File: config.mk
export PLATFORM = asap7
export DESIGN_NAME = ifu_align
export DESIGN_NICKNAME = d
export VERILOG_FILES = /design/src/rtl/ifu_align.sv
export SDC_FILE = /design/constraint.sdc
export NUM_CORES = 1
export LEC_CHECK = 0
export BUFFER_PORTS_ARGS = -buffer_cell BUFx2_ASAP7_75t_R
export CAP_MARGIN = 30
export CORE_MARGIN = 1
export CORE_UTILIZATION = 55
export CORNER = TC
export DETAILED_ROUTE_END_ITERATION = 10
export GPL_ROUTABILITY_DRIVEN = 0
export PLACE_DENSITY = 0.9
export SLEW_MARGIN = 20
export SYNTH_ARGS = -nofsm -noshare
export SYNTH_HDL_FRONTEND = slang
export SYNTH_SLANG_ARGS = --single-unit
File: constraint.sdc
# times in ps, capacitances in fF
create_clock -name clk -period 1495 [get_ports clk]
set_input_delay 0 -clock clk [delete_from_list [all_inputs] [get_ports clk]]
set_output_delay 0 -clock clk [all_outputs]
set_load 1 [all_outputs]
File: src/rtl/ifu_align.sv
// rtl/ifu_align.sv - instruction alignment buffer: word-aligned fetch words in, halfword-aligned instructions out
// Four-halfword queue feeding the decompressor; the head decides 16- vs 32-bit length.
module ifu_align #(
  parameter logic [31:0] RESET_PC = 32'h0000_0000
) (
  input  logic        clk,
  input  logic        reset_n,
  input  logic        flush,
  input  logic [30:0] flush_pc,
  input  logic        fetch_valid,
  output logic        fetch_ready,
  input  logic [31:0] fetch_data,
  output logic        instr_valid,
  input  logic        instr_ready,
  output logic [31:0] instr_data,
  output logic [30:0] instr_pc
);

  logic [15:0] hw_q [4];
  logic [15:0] hw_d [4];
  logic [15:0] sh   [4];
  logic [2:0]  count_q, count_d;
  logic [30:0] pc_q, pc_d;
  logic        drop_low_q, drop_low_d;
  logic        is32, do_push, do_pop;
  logic [2:0]  pop_n, rem, rem_p1;

  assign is32        = (hw_q[0][1:0] == 2'b11);
  assign fetch_ready = (count_q <= 3'd2);
  assign instr_valid = (count_q >= 3'd2) || (count_q == 3'd1 && !is32);
  assign instr_data  = (count_q >= 3'd2) ? {hw_q[1], hw_q[0]} :
                       (count_q == 3'd1) ? {16'h0, hw_q[0]} : 32'h0;
  assign instr_pc    = pc_q;
  assign do_push     = fetch_valid && fetch_ready && !flush;
  assign do_pop      = instr_valid && instr_ready && !flush;

  always_comb begin
    pop_n = 3'd0;
    if (do_pop) pop_n = is32 ? 3'd2 : 3'd1;
    case (pop_n)
      3'd1:    sh = '{hw_q[1], hw_q[2], hw_q[3], 16'h0};
      3'd2:    sh = '{hw_q[2], hw_q[3], 16'h0, 16'h0};
      default: sh = hw_q;
    endcase
    rem    = count_q - pop_n;
    rem_p1 = rem + 3'd1;
    // Pushed halfwords land right after whatever survives the pop.
    for (int i = 0; i < 4; i++) begin
      hw_d[i] = sh[i];
      if (do_push) begin
        if (drop_low_q) begin
          if (3'(i) == rem) hw_d[i] = fetch_data[31:16];
        end else begin
          if (3'(i) == rem)         hw_d[i] = fetch_data[15:0];
          else if (3'(i) == rem_p1) hw_d[i] = fetch_data[31:16];
        end
      end
    end
    count_d    = rem + (do_push ? (drop_low_q ? 3'd1 : 3'd2) : 3'd0);
    pc_d       = pc_q + {29'b0, pop_n[1:0]};
    drop_low_d = drop_low_q && !do_push;
    if (flush) begin
      count_d    = 3'd0;
      pc_d       = flush_pc;
      drop_low_d = flush_pc[0];
    end
  end

  always_ff @(posedge clk) begin
    if (!reset_n) begin
      for (int i = 0; i < 4; i++) hw_q[i] <= 16'h0;
      count_q    <= 3'd0;
      pc_q       <= RESET_PC[31:1];
      drop_low_q <= RESET_PC[1];
    end else begin
      for (int i = 0; i < 4; i++) hw_q[i] <= hw_d[i];
      count_q    <= count_d;
      pc_q       <= pc_d;
      drop_low_q <= drop_low_d;
    end
  end

endmodule

Word-level counts from Yosys, hierarchy flattened. Index checks and enable logic that the tools add are counted. W data, S select, Z words.

Logic and storage cells: 66. Bits of input ports: 68. Register bits after elaboration: 99. Output and inout bits: 65.

Reductions and logical operators: 13. Add/subtract/negate cells: 4. Mux-type cells: 29. Bitwise logic cells: 1. Eq/ne operators: 10. Order comparisons: 2.

Operators by type and width (number): $mux W16 (21); $pmux W64 S2 (1); $mux W32 (1); $add A31 B2 Y31 (1); $mux W31 (1); $eq A2 B3 Y1 const A (4); $mux W2 (4); $eq A1 B3 Y1 const A (2); $eq A3 B1 Y1 const B (2); $logic_and A1 B1 Y1 (6); $logic_not A3 Y1 (2); $add A3 B1 Y3 const B (1); $add A3 B2 Y3 (1); $eq A3 B2 Y1 const B (1); $ge A3 B2 Y1 const B (1); $le A3 B2 Y1 const B (1); $logic_not A1 Y1 (3); $sub A3 B3 Y3 (1); $eq A2 B2 Y1 const B (1); $reduce_or A2 Y1 (1); $logic_or A1 B1 Y1 (1); $mux W1 (1); $not A1 Y1 (1).

Depth between registers and ports, before layout. Gate-level depths: netlist of the first run.

Depth in word-level cells: 14. Depth in mapped cells: 16. Gate-level depth less buffers: 10.

Worst setup path before layout of the first run. No wires, ideal clock.

Path type: register -> register. Start: reg count_q[1]. End: reg hw_q[10] (netlist bit). Path buffers: 6. Clock period less this slack: 578.8 ps. Data arrival time: 558.9 ps. Cell stages (with the launch flop): 16. Slack: 916.2 ps. Setup time: 19.9 ps. Required time: 1475.1 ps. Path through: DFFHQNx1 AND3x1 BUFx6f OR4x1 BUFx6f BUFx3 BUFx2 NOR2x1 FAx1 AOI211x1 AO32x1 BUFx2 OAI21x1 BUFx3 AND4x1 OA31x2.

Longest elaborated chain between the ends: 13. Elaborated cells on any way between the ends: 22. Those cells by class: add/sub (2); order compare (2); eq/ne (5); mux (7); reduce/logical (6).

RTL lines: from (decl) (line 22) `logic [2:0] count_q, count_d;`; from (signal assigned) (line 77) `count_q <= count_d;`; branches (longest 12 deep; another with $ge A3 B2 Y1); $mux W16 * (line 50) `if (do_push) begin`; to (decl) (line 19) `logic [15:0] hw_q [4];`.

Every way passes the cells marked *. A chain may end at the register's enable or synchronous reset.

Final worst setup path of the first run.
Start: reg hw_q[49] (netlist bit). End: reg hw_q[57] (netlist bit).

Longest elaborated chain between the ends: 14. Elaborated cells on any way between the ends: 20. Those cells by class: add/sub (2); eq/ne (3); mux (8); reduce/logical (7).

RTL lines: $eq A2 B2 Y1 * (line 28) `assign is32 = (hw_q[0][1:0] == 2'b11);`; $logic_not A1 Y1 (line 30) `assign instr_valid = (count_q >= 3'd2) || (count_q == 3'd1 && !is32);`; $logic_and A1 B1 Y1 (line 30); $logic_or A1 B1 Y1 (line 30); $logic_and A1 B1 Y1 (2 in a row) (line 35) `assign do_pop = instr_valid && instr_ready && !flush;`; $mux W2 * (line 39) `if (do_pop) pop_n = is32 ? 3'd2 : 3'd1;`; $sub A3 B3 Y3 (line 45) `rem = count_q - pop_n;`; $add A3 B1 Y3 (line 46) `rem_p1 = rem + 3'd1;`; $logic_not A3 Y1 (line 55) `else if (3'(i) == rem_p1) hw_d[i] = fetch_data[31:16];`; $mux W16 (line 55); $mux W16 (line 54) `if (3'(i) == rem) hw_d[i] = fetch_data[15:0];`; $mux W16 (line 51) `if (drop_low_q) begin`; $mux W16 * (line 50).

Every way passes the cells marked *; elsewhere a longest branch is shown, timed or not.

==> flow_summary.ini, run 1 <==
[final_layout]
final_cell_mix = 289 x BUFx2, 99 x DFFHQNx1, 98 x AND2x2, 73 x AO32x1, 63 x AO21x1
final_cells = 1257
final_nets = 1217
drive_gt1_share_pct = 47.88
final_common_cell = BUFx2
antennaDiodeCount = 0
syn2layout_area_growth_pct = 18.70
fin_util_pct = 66.73

[route]
drtIter0Drc = 399
drc = 0
finalWirelength_um = 3396
first_pass_iters = 4
routed_via_density = 8.830
via_count = 11099
wire_per_inst_um = 2.702
postRouteAntennaNets = 0

[worst_setup_path]
path_class = flop to flop
worstSetupStartpointType = flop
endpoint_kind = flop
required_ps = 1553
crit_fanout = 32
crit_arrival_ps = 907

[global_routing]
grt_pass1_vias = 10074
grt.overflow.total = 0
grt_max_degree = 66
grtUsageTotal_pct = 15.12
grt_pass1_wl_um = 5140

[logic_synthesis]
synth.cell_area_um2 = 112.1
syn_nets = 1001
yosys_warnings = 1
synthCells = 932
synth_cell_type_count = 38
synth_seq_area_share_pct = 25.75
synth_area_leaders = DFFHQNx1 26%, AND2x2 7.6%, AO32x1 7.6%
synth.avg_cell_area_um2 = 0.1203
yosysTopAreaCell = DFFHQNx1
synth_top_cell_area_share_pct = 25.75
synth_seq_cells = 99

[floorplan]
num_rows = 52
io_pins = 133
coreArea_um2 = 199.4
start_util_pct = 56.22
dieHeight_um = 16.28
die_w_um = 16.28
dieArea_um2 = 264.9

[worst_hold_path]
hold_path_class = input port to flop

[timing]
tightest_slew_ps = 259.0
relSlewSlack_pct = 19.05
period_share_pct = 56.76
maxSlewViolCount = 0
fin_worst_skew_ps = 8.134
hold_viol = 0
rsz0062_at_grt = false
whs_ps = 1.522
setup_violations = 0
fmax_ghz = 1.178
finalSetupTns_ps = 0
fin_crit_ps = 848.6
setup_ws_ps = 646.4

[outcome]
run_status = complete, no violations

[cts]
clk_latency_ps = 74
cts_sinks = 99
ctsResizeCount = 0
htree_levels = 3
root_buffer = BUFx4
numCtsBuffers = 9
clk_path_buf_depth = 2
cts_tree = built
cts.reportedPaths.clkPinSlew_ps = 33

[place]
portBuffers = 132
dp_slack_ps = 680.0
dp_hpwl_um = 1975
dp.cells = 1084

[power_and_ir_drop]
ir_worst_vdd_uv = 774.8
power_density_mw_per_mm2 = 1491
leakagePower_nw = 123.2

[flow_run]
drv_cap = 0
[synthesized netlist by cell type]
cell	count
AO32x1	73
NAND2x1	43
NOR2x1	50
XNOR2x2	10
AO31x2	1
INVx1	52
OAI21x1	9
NAND2x2	2
AO211x2	7
AND2x2	98
AO221x1	14
OR4x1	16
DFFHQNx1	99
OA211x2	21
AOI211x1	2
AND4x2	1
OR2x2	12
OR5x1	6
AND4x1	23
AOI22x1	4
AND3x1	54
AO222x2	3
OAI22x1	16
NOR3x1	3
AO22x1	16
OA31x2	13
BUFx3	21
AND5x1	3
AOI21x1	16
OA21x2	55
FAx1	1
BUFx6f	4
XNOR2x1	1
INVx2	2
BUFx2	64
AO21x1	63
OA22x2	17
OR3x1	37
[logic make-up (layout without fill, tap and decap cells)]
kind of cell | after synthesis | after routing | synth area share (%)
buf+inv | 143 | 364 | 8.455
flops | 99 | 99 | 25.75
simple gates | 348 | 348 | 28.23
xor+xnor | 11 | 11 | 1.587
fa+ha+maj | 1 | 1 | 0.1821
compound gates | 330 | 330 | 35.80
[final cells by class]
cell class	instances	area, um^2
Multi-Input combinational cell	690	73.75
Fill cell	850	66.34
Sequential cell	99	28.87
Timing Repair Buffer	294	21.62
Tap cell	104	3.033
Inverter	54	2.391
Clock buffer	11	1.793
Clock inverter	5	1.604
[metal layers]
metal,vias up,wire [um],track usage (%)
M7,-,0,0.02166
M6,0,2,0
M5,4,156,4.310
M4,197,611,5.908
M3,1329,1709,32.53
M2,5674,915,30.35
M1,3895,-,-
[critical path, cell delays in order, from the launching register on]
cell and delay (ps):
DFFHQNx1 127, NOR2x1 140, OR4x1 68, NOR2x1 18, FAx1 138, AOI21x1 72
BUFx6f 41, BUFx6f 24, OA211x2 71, NAND2x2 64, AO32x1 41, AND2x2 22
[report_power, final]
| part | internal, mW | total, mW | switching, mW |
|---|---|---|---|
| Clock | 0.0269 | 0.0600 | 0.0331 |
| Combinational | 0.0258 | 0.0505 | 0.0246 |
| Sequential | 0.0828 | 0.0879 | 0.00505 |
| Total | 0.135 | 0.198 | 0.0628 |
[state kept, by name (all words and copies together) (netlist names)]
name,cells
instr_pc,31
drop_low_q,1
hw_q,64
count_q,3
[final timing paths]
kind | slack [ps] | endpoint | cells after the start | startpoint
max | 646 | hw_q[57]$_SDFF_PN0_ | 11 | hw_q[49]$_SDFF_PN0_
min | 2 | hw_q[44]$_SDFF_PN0_ | 4 | fetch_data[12]
max reg2reg | 646 | hw_q[57]$_SDFF_PN0_ | 11 | hw_q[49]$_SDFF_PN0_
min reg2reg | 74 | hw_q[28]$_SDFF_PN0_ | 2 | hw_q[12]$_SDFF_PN0_
[per-stage QoR]
stage	total power [mW]	area, um^2
after floorplan	0.1244	112.1
after global placement	0.1321	117.9
after detailed placement	0.1329	118.2
after CTS	0.1954	132.5
after global routing	0.2014	133.1
final	0.1984	133.1
[what timing repair did]
action                                 4_1_cts  5_1_grt
setup buffers                                0        0
hold buffers                               149        8
endpoints found under the hold margin       81        9
(Power assumes the default switching activity.)
==> run 2: changes to the inputs <==
Settings changed: ABC_AREA set to 1, CORE_UTILIZATION 55 to 54, PLACE_DENSITY 0.9 to 0.91.
Clock period 1495 ps to 745 ps, I/O delays scaled along.
==> run 2 against run 1 <==
Register-to-register slack got worse by 570 ps. Worst setup slack got worse by 570 ps. Sequential power increased by 97%. Worst hold slack about the same. Clock power increased by 61%. Non-clock buffer count increased by 68. Combinational power increased by 120%. Count of clock-buffer cells in the layout increased by 2. Critical path type unchanged. Largest cell class unchanged. Highest routed layer is now M5.
==> flow_summary.ini, run 2 <==
[final_layout]
antennaDiodeCount = 0
final_common_cell = BUFx2
syn2layout_area_growth_pct = 20.47
largest_register_ffs = 64
final_nets = 1495
fin_util_pct = 66.00
final_cell_mix = 347 x BUFx2, 143 x INVx1, 142 x NOR2x1, 126 x NAND2x1, 121 x AOI21x1
largest-register = hw_q
fill_cells = 945
drive_gt1_share_pct = 36.85

[logic_synthesis]
synth_seq_cells = 99
yosysMostFrequentCell = INVx1
synth.avg_cell_area_um2 = 0.1123
syn_nets = 1192
synth_common_cells = 144 x INVx1, 142 x NOR2x1, 126 x NAND2x1, 121 x AOI21x1, 105 x OAI21x1
synth.cell_area_um2 = 126.1
synth_seq_area_share_pct = 22.89
ys_async_sr_fraction_pct = 0
yosysTopAreaCell = DFFHQNx1
ys.flop_type = DFFHQNx1
synth_cell_type_count = 40
synth_top_cell_area_share_pct = 22.89
yosys_warnings = 1
synth_area_leaders = DFFHQNx1 23%, AOI21x1 11%, NOR2x1 9.8%
synthCells = 1123

[cts]
hold_buffers = 215
clk_latency_ps = 69
ctsResizeCount = 0
cts_tree = built
htree_levels = 3
cts_setup_buffers = 0
numCtsBuffers = 9
cts.reportedPaths.clkPinSlew_ps = 33
cts_sinks = 99
root_buffer = BUFx4
clk_path_buf_depth = 2

[flow_run]
drv_cap = 0

[outcome]
run_status = complete, no violations

[route]
drc = 0
postRouteAntennaNets = 0
wire_per_inst_um = 2.289
drtIter0Drc = 289
wl_m2_um = 1113
dr_wl_m4_um = 601
routed_via_density = 7.518
wl_m3_um = 1710
finalWirelength_um = 3529
first_pass_iters = 4
via_count = 11592

[timing]
finalSetupTns_ps = 0
relSlewSlack_pct = 24.16
fin_worst_skew_ps = 5.840
setup_violations = 0
maxSlewViolCount = 0
fmax_ghz = 1.506
tightest_slew_ps = 242.7
fin_crit_ps = 663.9
period_share_pct = 89.11
hold_viol = 0
rsz0062_at_grt = false

[worst_setup_path]
endpoint_kind = flop
crit_start = count_q[1]$_SDFF_PP0_
crit_arrival_ps = 733
required_ps = 814
path_class = flop to flop
worstSetupStartpointType = flop
crit_fanout = 37
timing.rr.start = count_q[1]$_SDFF_PP0_

[global_routing]
grt_pass1_vias = 10744
grt_max_degree = 49
grt.overflow.total = 0
grt_pass1_wl_um = 5509
grtUsageTotal_pct = 14.19

[floorplan]
die_w_um = 17.28
num_rows = 56
dieArea_um2 = 298.7
io_pins = 133
dieHeight_um = 17.28
coreArea_um2 = 230.2
start_util_pct = 54.78

[power_and_ir_drop]
ir_worst_vdd_uv = 1239
power_density_mw_per_mm2 = 2516
leakagePower_nw = 140.3

[worst_hold_path]
hold_path_class = input port to flop
min_from = fetch_data[23]

[place]
dp_hpwl_um = 2290
portBuffers = 132
## run 2: critical path: stages, from the launching register on
cell	delay, ps
DFFHQNx1	81
NAND2x2	53
INVx3	29
AOI21x1	27
NAND2x2	14
NOR2x1	16
FAx1	85
NOR2x1	67
INVx2	59
NOR2x2	87
NAND2x1	49
OAI21x1	20
AOI21x1	20
AOI21x1	16
BUFx2	21
## run 2: logic make-up after synthesis
family	Yosys count	share of synthesized area, %
simple gates	395	28.36
compound gates	388	35.79
buf+inv	221	10.36
flops	99	22.89
xor+xnor	19	2.451
fa+ha+maj	1	0.1618
## run 2: through the flow
stage	instances	instance area [um^2]	worst slack [ps]	hold slack (ps)	power, mW
after floorplan	1123	126.1	167.4	6.635	0.2505
after global placement	1310	133.9	134.7	23.90	0.2674
after detailed placement	1312	134.5	122.6	24.12	0.2695
after CTS	1542	152.0	106.8	0.1014	0.3769
after global routing	1542	152.0	62.24	0.9644	0.3893
final	1542	152.0	81.12	1.547	0.3824
## run 2: worst paths after layout
check                           slack [ps]                   to  cells past startpoint
worst max-delay path                    81  hw_q[37]$_SDFF_PN0_                     14
worst min-delay path                     2   hw_q[7]$_SDFF_PN0_                      6
worst max register to register          81  hw_q[37]$_SDFF_PN0_                     14
worst min register to register          78  hw_q[22]$_SDFF_PN0_                      3
## run 2: layout make-up
type	count	area, um^2	area share, %
clock buffers	13	1.560	1.027
clock inverters	2	0.1895	0.1247
inverters	151	6.794	4.471
multi-input cells	803	84.20	55.41
flip-flops and latches	99	28.87	19.00
well taps	112	3.266	2.149
repair buffers	362	27.08	17.82
## run 2: power breakdown
group,internal (mW),switching (mW)
Clock,0.0396,0.0572
Combinational,0.0496,0.0627
Sequential,0.166,0.00754
## run 2: per-layer routing
layer,part of all wire (%),track usage (%),vias to the layer above
M5,2.9,2.992,0
M1,-,-,4311
M3,48,28.85,1154
M4,17,4.975,125
M2,32,32.22,6002
M6,0,0,0
M7,0,0,-
